### src/rtl/pipeline_pkg.sv
// rtl/pipeline_pkg.sv - shared ALU op, forwarding select and ID/EX control types
package pipeline_pkg;

    typedef enum logic [2:0] {
        ADD = 3'b000,
        SUB = 3'b001,
        AND = 3'b010,
        OR  = 3'b011,
        SLT = 3'b101
    } alu_op_t;

    typedef enum logic [1:0] {
        FWD_REG = 2'b00,
        FWD_WB  = 2'b01,
        FWD_MEM = 2'b10
    } fwd_sel_t;

    typedef struct packed {
        logic valid;
        logic alu_src;
        logic reg_dst;
        logic reg_write;
        logic mem_to_reg;
        logic mem_write;
        logic branch;
    } id_ex_ctrl_t;

endpackage

### src/rtl/id_ex_stage_if.sv
// rtl/id_ex_stage_if.sv - decode-side inputs, forwarding sources and execute-side outputs
interface id_ex_stage_if #(
    parameter int WIDTH = 32,
    parameter int RADDR = 5
);
    logic             stall;
    logic             flush;
    logic             id_valid;
    logic [WIDTH-1:0] id_rd1;
    logic [WIDTH-1:0] id_rd2;
    logic [WIDTH-1:0] id_imm;
    logic [RADDR-1:0] id_rs;
    logic [RADDR-1:0] id_rt;
    logic [RADDR-1:0] id_rd;
    logic [2:0]       id_alu_control;
    logic             id_alu_src;
    logic             id_reg_dst;
    logic             id_reg_write;
    logic             id_mem_to_reg;
    logic             id_mem_write;
    logic             id_branch;
    logic             mem_reg_write;
    logic [RADDR-1:0] mem_write_reg;
    logic [WIDTH-1:0] mem_alu_result;
    logic             wb_reg_write;
    logic [RADDR-1:0] wb_write_reg;
    logic [WIDTH-1:0] wb_result;
    logic [WIDTH-1:0] ex_src1;
    logic [WIDTH-1:0] ex_src2;
    logic [2:0]       ex_alu_control;
    logic [WIDTH-1:0] ex_store_data;
    logic [RADDR-1:0] ex_write_reg;
    logic             ex_reg_write;
    logic             ex_mem_to_reg;
    logic             ex_mem_write;
    logic             ex_branch;
    logic             ex_valid;
    logic [1:0]       fwd_a;
    logic [1:0]       fwd_b;
    logic             load_use;

    modport master (
        output stall, flush, id_valid, id_rd1, id_rd2, id_imm, id_rs, id_rt, id_rd,
               id_alu_control, id_alu_src, id_reg_dst, id_reg_write, id_mem_to_reg,
               id_mem_write, id_branch, mem_reg_write, mem_write_reg, mem_alu_result,
               wb_reg_write, wb_write_reg, wb_result,
        input  ex_src1, ex_src2, ex_alu_control, ex_store_data, ex_write_reg,
               ex_reg_write, ex_mem_to_reg, ex_mem_write, ex_branch, ex_valid,
               fwd_a, fwd_b, load_use
    );

    modport slave (
        input  stall, flush, id_valid, id_rd1, id_rd2, id_imm, id_rs, id_rt, id_rd,
               id_alu_control, id_alu_src, id_reg_dst, id_reg_write, id_mem_to_reg,
               id_mem_write, id_branch, mem_reg_write, mem_write_reg, mem_alu_result,
               wb_reg_write, wb_write_reg, wb_result,
        output ex_src1, ex_src2, ex_alu_control, ex_store_data, ex_write_reg,
               ex_reg_write, ex_mem_to_reg, ex_mem_write, ex_branch, ex_valid,
               fwd_a, fwd_b, load_use
    );
endinterface

### src/rtl/id_ex_stage_forward_unit.sv
// rtl/id_ex_stage_forward_unit.sv - combinational RAW forwarding select for rs and rt
module forward_unit
    import pipeline_pkg::*;
#(
    parameter int RADDR = 5
) (
    input  logic [RADDR-1:0] i_rs,
    input  logic [RADDR-1:0] i_rt,
    input  logic             i_mem_reg_write,
    input  logic [RADDR-1:0] i_mem_write_reg,
    input  logic             i_wb_reg_write,
    input  logic [RADDR-1:0] i_wb_write_reg,
    output fwd_sel_t         o_fwd_a,
    output fwd_sel_t         o_fwd_b
);

    // The younger EX/MEM result shadows MEM/WB; r0 is hard-wired and never forwarded.
    function automatic fwd_sel_t pick(input logic [RADDR-1:0] src);
        if (i_mem_reg_write && (i_mem_write_reg != '0) && (i_mem_write_reg == src))
            return FWD_MEM;
        else if (i_wb_reg_write && (i_wb_write_reg != '0) && (i_wb_write_reg == src))
            return FWD_WB;
        else
            return FWD_REG;
    endfunction

    assign o_fwd_a = pick(i_rs);
    assign o_fwd_b = pick(i_rt);

endmodule

### src/rtl/id_ex_stage.sv
// rtl/id_ex_stage.sv - ID/EX pipeline register with operand forwarding and load-use detection
module id_ex_stage
    import pipeline_pkg::*;
#(
    parameter int WIDTH = 32,
    parameter int RADDR = 5
) (
    input  logic          clk,
    input  logic          reset_n,
    id_ex_stage_if.slave  bus
);

    id_ex_ctrl_t      r_ctrl;
    alu_op_t          r_alu_control;
    logic [WIDTH-1:0] r_rd1;
    logic [WIDTH-1:0] r_rd2;
    logic [WIDTH-1:0] r_imm;
    logic [RADDR-1:0] r_rs;
    logic [RADDR-1:0] r_rt;
    logic [RADDR-1:0] r_rd;

    fwd_sel_t         w_fwd_a;
    fwd_sel_t         w_fwd_b;
    logic [WIDTH-1:0] w_src1;
    logic [WIDTH-1:0] w_store_data;
    logic             w_load_use;

    assign w_load_use = r_ctrl.valid && r_ctrl.mem_to_reg && bus.id_valid &&
                        ((r_rt == bus.id_rs) || (r_rt == bus.id_rt)) && (r_rt != '0);

    always_ff @(posedge clk or negedge reset_n) begin
        if (!reset_n) begin
            r_ctrl        <= '0;
            r_alu_control <= ADD;
            r_rd1         <= '0;
            r_rd2         <= '0;
            r_imm         <= '0;
            r_rs          <= '0;
            r_rt          <= '0;
            r_rd          <= '0;
        end else if (bus.flush || (!bus.stall && w_load_use)) begin
            r_ctrl        <= '0;
            r_alu_control <= ADD;
            r_rd1         <= '0;
            r_rd2         <= '0;
            r_imm         <= '0;
            r_rs          <= '0;
            r_rt          <= '0;
            r_rd          <= '0;
        end else if (!bus.stall) begin
            r_ctrl.valid      <= bus.id_valid;
            r_ctrl.alu_src    <= bus.id_alu_src;
            r_ctrl.reg_dst    <= bus.id_reg_dst;
            r_ctrl.reg_write  <= bus.id_reg_write;
            r_ctrl.mem_to_reg <= bus.id_mem_to_reg;
            r_ctrl.mem_write  <= bus.id_mem_write;
            r_ctrl.branch     <= bus.id_branch;
            r_alu_control     <= alu_op_t'(bus.id_alu_control);
            r_rd1             <= bus.id_rd1;
            r_rd2             <= bus.id_rd2;
            r_imm             <= bus.id_imm;
            r_rs              <= bus.id_rs;
            r_rt              <= bus.id_rt;
            r_rd              <= bus.id_rd;
        end
    end

    forward_unit #(.RADDR(RADDR)) u_forward_unit (
        .i_rs            (r_rs),
        .i_rt            (r_rt),
        .i_mem_reg_write (bus.mem_reg_write),
        .i_mem_write_reg (bus.mem_write_reg),
        .i_wb_reg_write  (bus.wb_reg_write),
        .i_wb_write_reg  (bus.wb_write_reg),
        .o_fwd_a         (w_fwd_a),
        .o_fwd_b         (w_fwd_b)
    );

    always_comb begin
        w_src1       = r_rd1;
        w_store_data = r_rd2;
        case (w_fwd_a)
            FWD_MEM: w_src1 = bus.mem_alu_result;
            FWD_WB:  w_src1 = bus.wb_result;
            default: w_src1 = r_rd1;
        endcase
        case (w_fwd_b)
            FWD_MEM: w_store_data = bus.mem_alu_result;
            FWD_WB:  w_store_data = bus.wb_result;
            default: w_store_data = r_rd2;
        endcase
    end

    assign bus.ex_src1        = w_src1;
    assign bus.ex_store_data  = w_store_data;
    assign bus.ex_src2        = r_ctrl.alu_src ? r_imm : w_store_data;
    assign bus.ex_alu_control = r_alu_control;
    assign bus.ex_write_reg   = r_ctrl.reg_dst ? r_rd : r_rt;
    assign bus.ex_reg_write   = r_ctrl.reg_write;
    assign bus.ex_mem_to_reg  = r_ctrl.mem_to_reg;
    assign bus.ex_mem_write   = r_ctrl.mem_write;
    assign bus.ex_branch      = r_ctrl.branch;
    assign bus.ex_valid       = r_ctrl.valid;
    assign bus.fwd_a          = w_fwd_a;
    assign bus.fwd_b          = w_fwd_b;
    assign bus.load_use       = w_load_use;

endmodule

### src/flat_wrapper.sv
// flat-port wrapper written by rule: the top's interface ports become plain ports
module id_ex_stage_flat import pipeline_pkg::*;
#(
    parameter int WIDTH = 32,
    parameter int RADDR = 5
)
  (clk, reset_n, bus_stall, bus_flush, bus_id_valid, bus_id_rd1, bus_id_rd2, bus_id_imm, bus_id_rs, bus_id_rt, bus_id_rd, bus_id_alu_control, bus_id_alu_src, bus_id_reg_dst, bus_id_reg_write, bus_id_mem_to_reg, bus_id_mem_write, bus_id_branch, bus_mem_reg_write, bus_mem_write_reg, bus_mem_alu_result, bus_wb_reg_write, bus_wb_write_reg, bus_wb_result, bus_ex_src1, bus_ex_src2, bus_ex_alu_control, bus_ex_store_data, bus_ex_write_reg, bus_ex_reg_write, bus_ex_mem_to_reg, bus_ex_mem_write, bus_ex_branch, bus_ex_valid, bus_fwd_a, bus_fwd_b, bus_load_use);
  id_ex_stage_if #(.WIDTH(WIDTH), .RADDR(RADDR)) bus_i ();
  input  logic clk;
  input  logic reset_n;
  input wire logic [$bits(bus_i.stall)-1:0] bus_stall;
  input wire logic [$bits(bus_i.flush)-1:0] bus_flush;
  input wire logic [$bits(bus_i.id_valid)-1:0] bus_id_valid;
  input wire logic [$bits(bus_i.id_rd1)-1:0] bus_id_rd1;
  input wire logic [$bits(bus_i.id_rd2)-1:0] bus_id_rd2;
  input wire logic [$bits(bus_i.id_imm)-1:0] bus_id_imm;
  input wire logic [$bits(bus_i.id_rs)-1:0] bus_id_rs;
  input wire logic [$bits(bus_i.id_rt)-1:0] bus_id_rt;
  input wire logic [$bits(bus_i.id_rd)-1:0] bus_id_rd;
  input wire logic [$bits(bus_i.id_alu_control)-1:0] bus_id_alu_control;
  input wire logic [$bits(bus_i.id_alu_src)-1:0] bus_id_alu_src;
  input wire logic [$bits(bus_i.id_reg_dst)-1:0] bus_id_reg_dst;
  input wire logic [$bits(bus_i.id_reg_write)-1:0] bus_id_reg_write;
  input wire logic [$bits(bus_i.id_mem_to_reg)-1:0] bus_id_mem_to_reg;
  input wire logic [$bits(bus_i.id_mem_write)-1:0] bus_id_mem_write;
  input wire logic [$bits(bus_i.id_branch)-1:0] bus_id_branch;
  input wire logic [$bits(bus_i.mem_reg_write)-1:0] bus_mem_reg_write;
  input wire logic [$bits(bus_i.mem_write_reg)-1:0] bus_mem_write_reg;
  input wire logic [$bits(bus_i.mem_alu_result)-1:0] bus_mem_alu_result;
  input wire logic [$bits(bus_i.wb_reg_write)-1:0] bus_wb_reg_write;
  input wire logic [$bits(bus_i.wb_write_reg)-1:0] bus_wb_write_reg;
  input wire logic [$bits(bus_i.wb_result)-1:0] bus_wb_result;
  output wire logic [$bits(bus_i.ex_src1)-1:0] bus_ex_src1;
  output wire logic [$bits(bus_i.ex_src2)-1:0] bus_ex_src2;
  output wire logic [$bits(bus_i.ex_alu_control)-1:0] bus_ex_alu_control;
  output wire logic [$bits(bus_i.ex_store_data)-1:0] bus_ex_store_data;
  output wire logic [$bits(bus_i.ex_write_reg)-1:0] bus_ex_write_reg;
  output wire logic [$bits(bus_i.ex_reg_write)-1:0] bus_ex_reg_write;
  output wire logic [$bits(bus_i.ex_mem_to_reg)-1:0] bus_ex_mem_to_reg;
  output wire logic [$bits(bus_i.ex_mem_write)-1:0] bus_ex_mem_write;
  output wire logic [$bits(bus_i.ex_branch)-1:0] bus_ex_branch;
  output wire logic [$bits(bus_i.ex_valid)-1:0] bus_ex_valid;
  output wire logic [$bits(bus_i.fwd_a)-1:0] bus_fwd_a;
  output wire logic [$bits(bus_i.fwd_b)-1:0] bus_fwd_b;
  output wire logic [$bits(bus_i.load_use)-1:0] bus_load_use;
  assign bus_i.stall = bus_stall;
  assign bus_i.flush = bus_flush;
  assign bus_i.id_valid = bus_id_valid;
  assign bus_i.id_rd1 = bus_id_rd1;
  assign bus_i.id_rd2 = bus_id_rd2;
  assign bus_i.id_imm = bus_id_imm;
  assign bus_i.id_rs = bus_id_rs;
  assign bus_i.id_rt = bus_id_rt;
  assign bus_i.id_rd = bus_id_rd;
  assign bus_i.id_alu_control = bus_id_alu_control;
  assign bus_i.id_alu_src = bus_id_alu_src;
  assign bus_i.id_reg_dst = bus_id_reg_dst;
  assign bus_i.id_reg_write = bus_id_reg_write;
  assign bus_i.id_mem_to_reg = bus_id_mem_to_reg;
  assign bus_i.id_mem_write = bus_id_mem_write;
  assign bus_i.id_branch = bus_id_branch;
  assign bus_i.mem_reg_write = bus_mem_reg_write;
  assign bus_i.mem_write_reg = bus_mem_write_reg;
  assign bus_i.mem_alu_result = bus_mem_alu_result;
  assign bus_i.wb_reg_write = bus_wb_reg_write;
  assign bus_i.wb_write_reg = bus_wb_write_reg;
  assign bus_i.wb_result = bus_wb_result;
  assign bus_ex_src1 = bus_i.ex_src1;
  assign bus_ex_src2 = bus_i.ex_src2;
  assign bus_ex_alu_control = bus_i.ex_alu_control;
  assign bus_ex_store_data = bus_i.ex_store_data;
  assign bus_ex_write_reg = bus_i.ex_write_reg;
  assign bus_ex_reg_write = bus_i.ex_reg_write;
  assign bus_ex_mem_to_reg = bus_i.ex_mem_to_reg;
  assign bus_ex_mem_write = bus_i.ex_mem_write;
  assign bus_ex_branch = bus_i.ex_branch;
  assign bus_ex_valid = bus_i.ex_valid;
  assign bus_fwd_a = bus_i.fwd_a;
  assign bus_fwd_b = bus_i.fwd_b;
  assign bus_load_use = bus_i.load_use;
  id_ex_stage #(.WIDTH(WIDTH), .RADDR(RADDR)) u_core (.clk(clk), .reset_n(reset_n), .bus(bus_i));
endmodule
### config.mk
export PLATFORM = ihp-sg13g2
export DESIGN_NAME = id_ex_stage_flat
export DESIGN_NICKNAME = d
export VERILOG_FILES = /design/src/rtl/pipeline_pkg.sv /design/src/rtl/id_ex_stage_if.sv /design/src/rtl/id_ex_stage_forward_unit.sv /design/src/rtl/id_ex_stage.sv /design/src/flat_wrapper.sv
export SDC_FILE = /design/constraint.sdc
export NUM_CORES = 1
export LEC_CHECK = 0
export ABC_AREA = 0
export BUFFER_PORTS_ARGS = -buffer_cell sg13g2_buf_4
export CORE_UTILIZATION = 56
export DETAILED_ROUTE_END_ITERATION = 10
export MAX_ROUTING_LAYER = Metal4
export PLACE_DENSITY = 0.91
export SLEW_MARGIN = 20
export SYNTH_ARGS = -nofsm -noshare
export SYNTH_HDL_FRONTEND = slang
export SYNTH_SLANG_ARGS = --single-unit
export TNS_END_PERCENT = 10
### constraint.sdc
create_clock -name clk -period 1.9 [get_ports clk]
set_input_delay 0.19 -clock clk [delete_from_list [all_inputs] [get_ports clk]]
set_output_delay 0.19 -clock clk [all_outputs]
set_load 0.1 [all_outputs]
==> impl_metrics.yaml, run 1 <==
clock_network:
  cts_sinks: 121
  cts_made_buffers: 49
  htreeDepth: 5
  cts.path.max_buffers: 3
  cts-root-buf: "buf_8"
die:
  row_count: 41
  die_y_um: 192
  dieWidth_um: 192
  io_pins: 315
  start_util_pct: 57.0
synthesis:
  synth-seq-area-share_pct: 42.8
  syn_nets: 1172
  netlist_area_um2: 13900
  yosys.area.top_type: "dfrbpq_1"
  ys_types: 26
  syn_inst: 971
  yosysWarnings: 1
  ys_ff_latch: 121
  synth.avg_cell_area_um2: 14.3
  synth_area_leaders: "dfrbpq_1 (43%), nand2_1 (12%), mux2_1 (9.0%)"
  yosysTopAreaCellShare_pct: 42.8
status:
  status: "aborted with a tool error"
  stop_stage: "5_1_grt"
  error: "[ERROR DPL-0033] detailed placement checks failed during check placement."
placed_design:
  routabilityCongestion: 0.756
  dpl_cell_area_um2: 19100
  portBuffers: 314
  place_inst: 1352
  dp_hpwl_um: 34000
sta:
  worstEpCategory: "primary output"
  crit_endpoint: "bus_ex_src2[19]"
global_routing:
  grt_max_degree: 17
  grt_antenna_before_repair: 0
## logic make-up after synthesis
kind of cell	after synthesis	share of synthesized area, %
simple gates	331	18.4
compound gates	262	18.5
buf+inv	159	8.31
flops	121	42.8
mux	69	9.03
xor+xnor	29	3.04
## through the flow
| step | setup WS [ns] | TNS (ns) |
|---|---|---|
| 3_5_place_dp | 0.101 | 0 |
| 2_1_floorplan | -0.208 | -6.70 |
| 4_1_cts | -0.0407 | -0.209 |
| 3_3_place_gp | 0.162 | 0 |
## synth_stat cells, drive strengths merged
cell type and number:
a221oi 33, nand2b 1, nand2 233, nor2 37, nor3 35, o21ai 122, a22oi 1, or2 1
nand3 2, mux2 69, and2 2, or4 2, inv 67, dfrbpq 121, nand3b 1, a21oi 106
xor2 21, nand4 2, nor2b 11, buf 92, xnor2 8, nor4 4
## repair_timing
action | CTS
pin swaps | 31
hold buffers | 89
hold endpoints to repair | 91
endpoints found under the setup margin | 90
resized for setup | 112
setup buffers | 10
==> inputs of run 2 (changes only) <==
--- a/config.mk
+++ b/config.mk
@@ -7,10 +7,9 @@
 export LEC_CHECK = 0
 export ABC_AREA = 0
 export BUFFER_PORTS_ARGS = -buffer_cell sg13g2_buf_4
-export CORE_UTILIZATION = 56
+export CORE_UTILIZATION = 40
 export DETAILED_ROUTE_END_ITERATION = 10
-export MAX_ROUTING_LAYER = Metal4
-export PLACE_DENSITY = 0.91
+export PLACE_DENSITY_LB_ADDON = 0.15
 export SLEW_MARGIN = 20
 export SYNTH_ARGS = -nofsm -noshare
 export SYNTH_HDL_FRONTEND = slang
==> run 2 against run 1 <==
  * The flow now finishes, with violations (max-fanout violations, negative setup slack)
  * Area after synthesis unchanged
  * Synthesized cell count unchanged
==> impl_metrics.yaml, run 2 <==
cells_and_area:
  mostFrequentLayoutCell: "buf_4"
  drive_gt1_share_pct: 32.9
  post-route-util_pct: 70.8
  reg_top3: "u_core.r_imm (32), u_core.r_rd1 (32), u_core.r_rd2 (32)"
  stdcell_area_um2: 23900
  final_nets: 1727
  area_growth_pct: 72.3
  diodes: 0
  final_cell_mix: "buf_4 (268), nand2_1 (233), o21ai_1 (122), dfrbpq_1 (116), buf_8 (115)"
worst_setup_path:
  crit_chain: "or2_1 -> a221oi_1 -> buf_4 -> and2_2 -> buf_16 -> buf_8 -> a21oi_2 -> a221oi_1 -> buf_8"
  crit_type: "flip-flop to output port"
  crit_path_end: "bus_ex_src2[3]"
  r2r.worst_path.cells: 9
  critPathSlowestCell: "a221oi_1"
  r2r_slack_ns: 0.30
  rr_endpoint: "u_core.r_rd1[3]"
  reg2reg_from: "u_core.r_rt[1]"
  critical_path_arrival_ns: 1.80
  critPathLaunchType: "flip-flop"
  crit_start: "u_core.r_rt[0]"
  slowest_delay_ns: 0.24
  required_ns: 1.71
  end_kind: "output port"
  worstPathMaxFanout: 6
global_routing:
  use_metal4_pct: 0.386
  overflow: 0
  grt_pass1_vias: 9122
  grt_pass1_wl_um: 67300
  track_usage_pct: 12.2
  grt_util_metal3_pct: 19.0
  grt_use_metal2_pct: 30.3
  grt_max_degree: 17
  grt_antenna_before_repair: 0
  busiest_layer: "Metal2"
power_and_ir_drop:
  ir_drop_v: 0.0129
  p_int_mw: 7.00
  powerDensity_nw_per_um2: 388
  p_switching_mw: 2.27
  power_frac_clock_pct: 37.9
  power_mw: 9.27
  p_leak_nw: 890
  p_comb_share_pct: 22.5
  swShare_pct: 24.5
  power_frac_seq_pct: 39.6
clock_network:
  htreeDepth: 5
  cts.path.max_buffers: 3
  cts_sinks: 121
  clk_pin_slew_worst_paths_ns: 0.02
  tritoncts: "built"
  cts-root-buf: "buf_8"
  clk_latency_ns: 0.37
  cts_made_buffers: 49
synthesis:
  synth_area_leaders: "dfrbpq_1 (43%), nand2_1 (12%), mux2_1 (9.0%)"
  yosys.area.top_type: "dfrbpq_1"
  netlist_area_um2: 13900
  yosysWarnings: 1
  synth.avg_cell_area_um2: 14.3
  yosysMostFrequentCell: "nand2_1"
  synth-seq-area-share_pct: 42.8
  synthTopCellsByCount: "nand2_1 (233), o21ai_1 (122), dfrbpq_1 (121)"
  ys.flop_type: "dfrbpq_1"
  ys_types: 26
  ys_ff_latch: 121
  yosysTopAreaCellShare_pct: 42.8
  syn_inst: 971
  syn_nets: 1172
placed_design:
  dpl_cell_area_um2: 19200
  routabilityCongestion: 0.577
  dp_hpwl_um: 35400
  portBuffers: 314
job:
  maxCapViolations: 0
routing:
  remaining_drc_errors: 0
  detail_route.wl_per_cell_um: 30.2
  detail_route.first_pass.iterations: 4
  wl_um: 46200
  initialDrtViolationCount: 499
  postRouteAntennaNets: 0
  avgViaCountPerCell: 5.70
  vias: 8731
sta:
  rsz0062_at_grt: "yes"
  finalCritPeriodShare_pct: 105
  max_freq_mhz: 503
  min_period_ns: 1.99
  setup_viol: 38
  hold_viol: 0
  slew_headroom_pct: 83.8
  fanout_violations: 1
  slew_viol_final: 0
  fin_ws_ns: -0.0900
  tightestPinTransition_ns: 0.405
  fin_worst_skew_ns: 0.00379
  setup_tns_ns: -1.41
die:
  dieArea_um2: 48900
  taps: 0
  core_area_um2: 33700
  dieWidth_um: 221
  io_pins: 315
  die_y_um: 221
  start_util_pct: 41.1
  row_count: 48
status:
  violations: "max-fanout violations, negative setup slack"
  status: "finished with violations"
worst_hold_path:
  hold_path.class: "input pin to flip-flop"
## run 2: layer usage
layer / part of all wire (%) / routed length (um) / vias up
Metal3: 44 / 20200 / 197
Metal2: 53 / 24400 / 4053
Metal5: 0.019 / 9 / -
Metal1: - / - / 4479
Metal4: 3.3 / 1510 / 2
## run 2: worst min path at each step
| stage | startpoint | slack [ns] | cells after the start | to |
|---|---|---|---|---|
| 5_1_grt | bus_id_rd2[23] | 0.003 | 3 | u_core.r_rd2[23] |
| 3_5_place_dp | u_core.r_rd2[2] | 0.28 | 2 | u_core.r_rd2[2] |
| 2_1_floorplan | u_core.r_imm[0] | 0.26 | 2 | u_core.r_imm[0] |
| 3_3_place_gp | u_core.r_rd2[8] | 0.27 | 2 | u_core.r_rd2[8] |
| 4_1_cts | bus_id_imm[13] | 0.0001 | 3 | u_core.r_imm[13] |
| 6_report | bus_id_imm[31] | 0.009 | 3 | u_core.r_imm[31] |
## run 2: stage by stage
step / setup slack (ns) / instances / hold WS (ns)
detailed placement: 0.0711 / 1359 / 0.276
finish: -0.0900 / 1531 / 0.00858
global placement: 0.0924 / 1359 / 0.271
global route: -0.186 / 1531 / 0.00311
floorplan: -0.208 / 971 / 0.262
CTS: -0.100 / 1525 / 0.000127
## run 2: logic make-up (layout without fill, tap and decap cells)
| family | count (synthesis) | after routing | synth area share (%) |
|---|---|---|---|
| buf+inv | 159 | 719 | 8.31 |
| flops | 121 | 121 | 42.8 |
| mux | 69 | 69 | 9.03 |
| compound gates | 262 | 262 | 18.5 |
| xor+xnor | 29 | 29 | 3.04 |
| simple gates | 331 | 331 | 18.4 |
## run 2: power groups by stage
stage / logic [mW] / registers, mW / clock network, mW
final: 2.08 / 3.67 / 3.52
after global routing: 2.18 / 3.68 / 3.66
after CTS: 2.01 / 3.67 / 3.53
after detailed placement: 1.71 / 3.70 / 0
after global placement: 1.70 / 3.69 / 0
after floorplan: 1.03 / 3.70 / 0
## run 2: final cells by class
type                       instances  area [um2]
fill                            1510        9820
clock inverter                     7        38.1
inverter                          67         365
clock buffer                      49        1500
sequential                       121        5940
timing repair buffer             596        8890
multi-input combinational        691        7150
## run 2: what timing repair did
item / CTS / global route
hold buffers: 103 / 0
endpoints found under the hold margin: 104 / 0
pin swaps: 28 / 50
endpoints found under the setup margin: 94 / 98
setup buffers: 7 / 6
gates resized for setup: 115 / 79
## run 2: worst max-delay path: cells and delay by family, from the launching register on
kind                   cells  cell delay (ns)
AOI/OAI and AO/OA          3             0.45
DFF                        1             0.21
and+or+nand+nor            2             0.26
buffers and inverters      4             0.51
Power figures use the tool's default switching activity.
==> inputs of run 3 (changes only) <==
==> constraint.sdc (replaced) <==
create_clock -name clk -period 1.63 [get_ports clk]
set_input_delay 0.163 -clock clk [delete_from_list [all_inputs] [get_ports clk]]
set_output_delay 0.163 -clock clk [all_outputs]
set_load 0.1 [all_outputs]
==> run 3 against run 2 <==
  * The run still ends with max-fanout violations, negative setup slack unresolved
  * Critical path type unchanged
  * Die area unchanged
  * Final cell count up 3.9%
  * Sequential share of layout area down 1.6 points
  * Combinational power up 26%
  * Critical path depth unchanged
  * First-iteration DRC count up 15%
  * Non-clock buffer count up 60
  * Largest power group unchanged
  * Sequential power up 17%
==> impl_metrics.yaml, run 3 (synthesis gave the netlist of run 2 again) <==
routing:
  detail_route.wl_per_cell_um: 31.3
  remaining_drc_errors: 0
  avgViaCountPerCell: 5.88
  postRouteAntennaNets: 0
  initialDrtViolationCount: 575
  detail_route.first_pass.iterations: 5
  wl_um: 49900
  vias: 9359
global_routing:
  overflow: 0
  grt_pass1_vias: 9588
  grt_pass1_wl_um: 72000
  grt_max_degree: 17
  track_usage_pct: 13.0
  grt_antenna_before_repair: 0
cells_and_area:
  stdcell_area_um2: 25500
  register_area_um2: 5940
  n_fill_cell: 1344
  reg_top3: "u_core.r_imm (32), u_core.r_rd1 (32), u_core.r_rd2 (32)"
  final_cell_mix: "nand2_1 (233), buf_4 (230), buf_8 (171), o21ai_1 (122), buf_1 (121)"
  diodes: 0
  drive_gt1_share_pct: 37.0
  mostFrequentLayoutCell: "nand2_1"
  multiInputGateArea_um2: 7340
  final_nets: 1787
  area_growth_pct: 84.1
worst_setup_path:
  critical_path_arrival_ns: 1.82
  critPathBufInv: 4
  critPathTopFamily: "buffers and inverters"
  crit_type: "flip-flop to output port"
  worstPathMaxFanout: 7
  r2r_slack_ns: 0.16
  crit_chain: "or2_1 -> a221oi_1 -> buf_2 -> and2_2 -> buf_8 -> buf_16 -> a21oi_2 -> a221oi_1 -> buf_8"
  required_ns: 1.47
  slowest_delay_ns: 0.28
  end_kind: "output port"
  critPathLaunchType: "flip-flop"
  critPathSlowestCell: "a221oi_1"
power_and_ir_drop:
  power_mw: 11.0
  p_leak_nw: 841
  power_frac_seq_pct: 38.9
  powerDensity_nw_per_um2: 432
  swShare_pct: 24.7
  p_int_mw: 8.30
  p_switching_mw: 2.72
  ir_drop_v: 0.00505
  p_comb_share_pct: 23.8
  power_frac_clock_pct: 37.3
sta:
  max_freq_mhz: 504
  fin_ws_ns: -0.352
  hold_viol: 0
  min_period_ns: 1.98
  setup_tns_ns: -20.28
  slew_headroom_pct: 88.2
  rsz0062_at_grt: "yes"
  fin_worst_skew_ns: 0.00794
  setup_viol: 99
  finalCritPeriodShare_pct: 122
  slew_viol_final: 0
  fanout_violations: 1
  tightestPinTransition_ns: 0.296
placed_design:
  portBuffers: 314
  routabilityCongestion: 0.571
  dpl_cell_area_um2: 19800
  pre_cts_ws_ns: -0.188
  dp_hpwl_um: 36400
die:
  dieWidth_um: 221
  core_area_um2: 33700
  taps: 0
  die_y_um: 221
  io_pins: 315
  start_util_pct: 41.1
  dieArea_um2: 48900
  row_count: 48
clock_network:
  htreeDepth: 5
  cts_sinks: 121
  tritoncts: "built"
  cts.path.max_buffers: 3
  clk_latency_ns: 0.37
  cts_made_buffers: 49
  cts-root-buf: "buf_8"
  clk_pin_slew_worst_paths_ns: 0.02
worst_hold_path:
  hold_path.class: "input pin to flip-flop"
status:
  status: "finished with violations"
  violations: "max-fanout violations, negative setup slack"
job:
  maxCapViolations: 0
## run 3: cell types whose count changed in the layout (fill, tap and decap cells not counted), moves of 6 or more
cell           previous run  this run
buf_8                   115       171
buf_4                   268       230
a21oi_1                  46        23
a21oi_2                  60        83
buf_2                    21        39
nor2_1                   32        19
nor2_2                    5        18
dlygate4sd3_1           103       114
buf_1                   114       121
buf_16                   24        30
## run 3: path summary, 6_finish.rpt
kind | startpoint | to | cells past startpoint
setup / recovery | u_core.r_rt[0] | bus_ex_src2[16] | 9
min in group asynchronous | reset_n | u_core.bus.ex_mem_to_reg | 2
setup reg to reg | u_core.r_rt[0] | u_core.r_rd2[17] | 9
max in group asynchronous | reset_n | u_core.r_rd1[15] | 3
hold / removal | bus_id_rs[2] | u_core.r_rs[2] | 4
hold reg to reg | u_core.r_imm[24] | u_core.r_imm[24] | 2
## run 3: worst register-to-register path, stage delays in order, from the launching register on
cell      delay (ns)
dfrbpq_2        0.20
buf_1           0.12
xor2_1          0.12
nor3_1          0.14
a22oi_1         0.15
nor2_2          0.10
buf_8           0.11
buf_8           0.09
buf_1           0.18
o21ai_1         0.11
## run 3: cell type report
class | instances | area share, %
multi-input cells | 691 | 28.8
clock inverters | 7 | 0.149
inverters | 67 | 1.43
repair buffers | 656 | 40.5
clock buffers | 49 | 5.89
flip-flops and latches | 121 | 23.3
## run 3: timing repair
| action | 4_1_cts | 5_1_grt |
|---|---|---|
| endpoints found under the setup margin | 101 | 108 |
| hold endpoints to repair | 116 | 0 |
| setup buffers | 16 | 13 |
| resized for setup | 140 | 141 |
| hold buffers | 114 | 0 |
| pin swaps | 31 | 28 |
## run 3: layer usage
metal   share of wire, %  vias up  GRT usage, %  wire length [um]
Metal5             0.062        -             0                31
Metal4               5.0        7         0.772              2480
Metal3                42      329          19.7             21200
Metal2                53     4415          32.8             26200
Metal1                 -     4608             -                 -
## run 3: power by group through the flow
stage / logic, mW / registers, mW / clock network [mW]
finish: 2.63 / 4.28 / 4.11
global placement: 2.04 / 4.30 / 0
global route: 2.73 / 4.29 / 4.28
floorplan: 1.20 / 4.32 / 0
CTS: 2.48 / 4.28 / 4.11
detailed placement: 2.05 / 4.31 / 0
## run 3: per-stage QoR
step / std cells / hold slack [ns] / util [%]
finish: 1591 / 0.0539 / 75.7
global placement: 1393 / 0.271 / 58.7
CTS: 1579 / 0.0315 / 72.7
global route: 1591 / 0.0255 / 75.7
detailed placement: 1393 / 0.275 / 58.7
floorplan: 971 / 0.260 / -
==> inputs of run 4 (changes only) <==
--- a/config.mk
+++ b/config.mk
@@ -10,6 +10,8 @@
 export CORE_UTILIZATION = 40
 export DETAILED_ROUTE_END_ITERATION = 10
 export PLACE_DENSITY_LB_ADDON = 0.15
+export RECOVER_POWER = 100
+export SKIP_LAST_GASP = 1
 export SLEW_MARGIN = 20
 export SYNTH_ARGS = -nofsm -noshare
 export SYNTH_HDL_FRONTEND = slang
==> run 4 against run 3 <==
  * The flow still finishes with violations (max-fanout violations, negative setup slack)
  * Wire length down 4.5%
  * Global-route usage is 0.36 points lower
  * Clock-buffer cell count is the same
  * Critical endpoint is now bus_ex_src2[14]
  * Utilization shrank 3.9 points
  * Largest power group unchanged
  * Register-to-register slack got worse by 0.08 ns
  * Critical path depth fell by 1
  * Total power is 2.2% lower
  * Worst hold slack got worse by 0.0044 ns
  * Highest routed layer is now Metal4
==> impl_metrics.yaml, run 4 (synthesis gave the netlist of run 2 again) <==
placed_design:
  pre_cts_ws_ns: -0.188
  portBuffers: 314
  dpl_cell_area_um2: 19800
  dp_hpwl_um: 36400
  routabilityCongestion: 0.571
sta:
  max_freq_mhz: 503
  tightestPinTransition_ns: 0.477
  rsz0062_at_grt: "yes"
  setup_viol: 100
  fin_ws_ns: -0.357
  setup_tns_ns: -22.00
  hold_viol: 0
  slew_headroom_pct: 81.0
  finalCritPeriodShare_pct: 122
  hold_slack_ns: 0.0496
  slew_viol_final: 0
  fanout_violations: 1
  min_period_ns: 1.99
  fin_worst_skew_ns: 0.00342
clock_network:
  clk_latency_ns: 0.37
  cts_sinks: 121
  cts-root-buf: "buf_8"
  htreeDepth: 5
  tritoncts: "built"
  cts_made_buffers: 49
  clk_pin_slew_worst_paths_ns: 0.02
  cts.path.max_buffers: 3
routing:
  vias: 9086
  dr_wl_metal3_um: 20800
  detail_route.wl_per_cell_um: 30.0
  detail_route.first_pass.iterations: 5
  avgViaCountPerCell: 5.73
  postRouteAntennaNets: 0
  wl_um: 47600
  highest_layer: "Metal4"
  initialDrtViolationCount: 413
  wl_metal4_um: 1730
  remaining_drc_errors: 0
  metal2_length_um: 25100
global_routing:
  grt_pass1_vias: 9531
  grt_antenna_before_repair: 0
  grt_pass1_wl_um: 70300
  overflow: 0
  grt_max_degree: 17
  track_usage_pct: 12.6
die:
  core_area_um2: 33700
  start_util_pct: 41.1
  taps: 0
  die_y_um: 221
  row_count: 48
  dieWidth_um: 221
  io_pins: 315
  dieArea_um2: 48900
worst_setup_path:
  critPathLaunchType: "flip-flop"
  required_ns: 1.47
  end_kind: "output port"
  r2r.worst_path.cells: 9
  r2r_slack_ns: 0.08
  reg2reg_from: "u_core.r_rt[2]"
  crit_type: "flip-flop to output port"
  critical_path_arrival_ns: 1.82
  rr_endpoint: "u_core.r_rd2[17]"
  worstPathMaxFanout: 8
worst_hold_path:
  holdPathStages: 4
  hold_end: "u_core.bus.ex_valid"
  hold_path.class: "input pin to flip-flop"
  min_from: "bus_id_valid"
cells_and_area:
  final_nets: 1782
  area_growth_pct: 74.5
  drive_gt1_share_pct: 30.9
  reg_top3: "u_core.r_imm (32), u_core.r_rd1 (32), u_core.r_rd2 (32)"
  final_cell_mix: "buf_4 (281), nand2_1 (233), buf_1 (153), o21ai_1 (122), dlygate4sd3_1 (114)"
  n_fill_cell: 1499
  stdcell_area_um2: 24200
  mostFrequentLayoutCell: "buf_4"
  diodes: 0
power_and_ir_drop:
  ir_drop_v: 0.00896
  powerDensity_nw_per_um2: 445
  p_leak_nw: 868
status:
  status: "finished with violations"
  violations: "max-fanout violations, negative setup slack"
job:
  maxCapViolations: 0
==> run 4: what timing repair did <==
| item | 4_1_cts | 5_1_grt |
|---|---|---|
| setup buffers | 16 | 7 |
| hold buffers | 114 | 0 |
| hold endpoints to repair | 116 | 0 |
| endpoints found under the setup margin | 101 | 110 |
| resized for setup | 59 | 57 |
| pin swaps | 15 | 17 |
==> run 4: critical path: stages (launching register included) <==
cell,delay (ns)
dfrbpq_2,0.21
xnor2_1,0.10
nand3_1,0.10
or4_1,0.27
nor2b_2,0.13
buf_8,0.11
buf_8,0.09
a221oi_1,0.26
buf_8,0.18
==> run 4: report_power, final <==
| group | total (mW) | internal [mW] | switching, mW |
|---|---|---|---|
| sequential | 4.28 | 4.22 | 0.0651 |
| clock | 4.10 | 2.92 | 1.18 |
| combinational | 2.40 | 0.992 | 1.41 |
| total | 10.8 | 8.13 | 2.65 |
==> run 4: how the worst max path moves through the flow <==
stage,start,endpoint,slack (ns),cells after the start
5_1_grt,u_core.r_rt[0],bus_ex_src2[14],-0.45,8
3_3_place_gp,bus_wb_write_reg[0],bus_ex_src2[17],-0.20,10
2_1_floorplan,u_core.r_rt[2],bus_ex_src2[30],-0.45,8
6_report,u_core.r_rt[0],bus_ex_src2[14],-0.36,8
4_1_cts,u_core.r_rt[2],bus_ex_src2[17],-0.31,8
3_5_place_dp,bus_wb_write_reg[0],bus_ex_src2[24],-0.19,10
==> run 4: per-stage QoR <==
stage                     cells  power, mW  utilization [%]
final                      1586       10.8             71.8
after global routing       1586       11.1             71.8
after CTS                  1579       10.7             70.7
after detailed placement   1393       6.36             58.7
after global placement     1393       6.35             58.7
after floorplan             971       5.51                -
==> run 4: final cells by class <==
type | count | area, um2 | area share (%)
Clock buffer | 49 | 1500 | 6.22
Clock inverter | 7 | 38.1 | 0.158
Inverter | 67 | 365 | 1.51
Multi-Input combinational cell | 691 | 7040 | 29.1
Sequential cell | 121 | 5940 | 24.6
Timing Repair Buffer | 651 | 9300 | 38.4
==> run 4: per-layer routing <==
metal | GRT usage (%) | up-vias
Metal1 | - | 4586
Metal4 | 0.198 | 0
Metal2 | 31.9 | 4236
Metal5 | 0 | -
Metal3 | 19.6 | 264
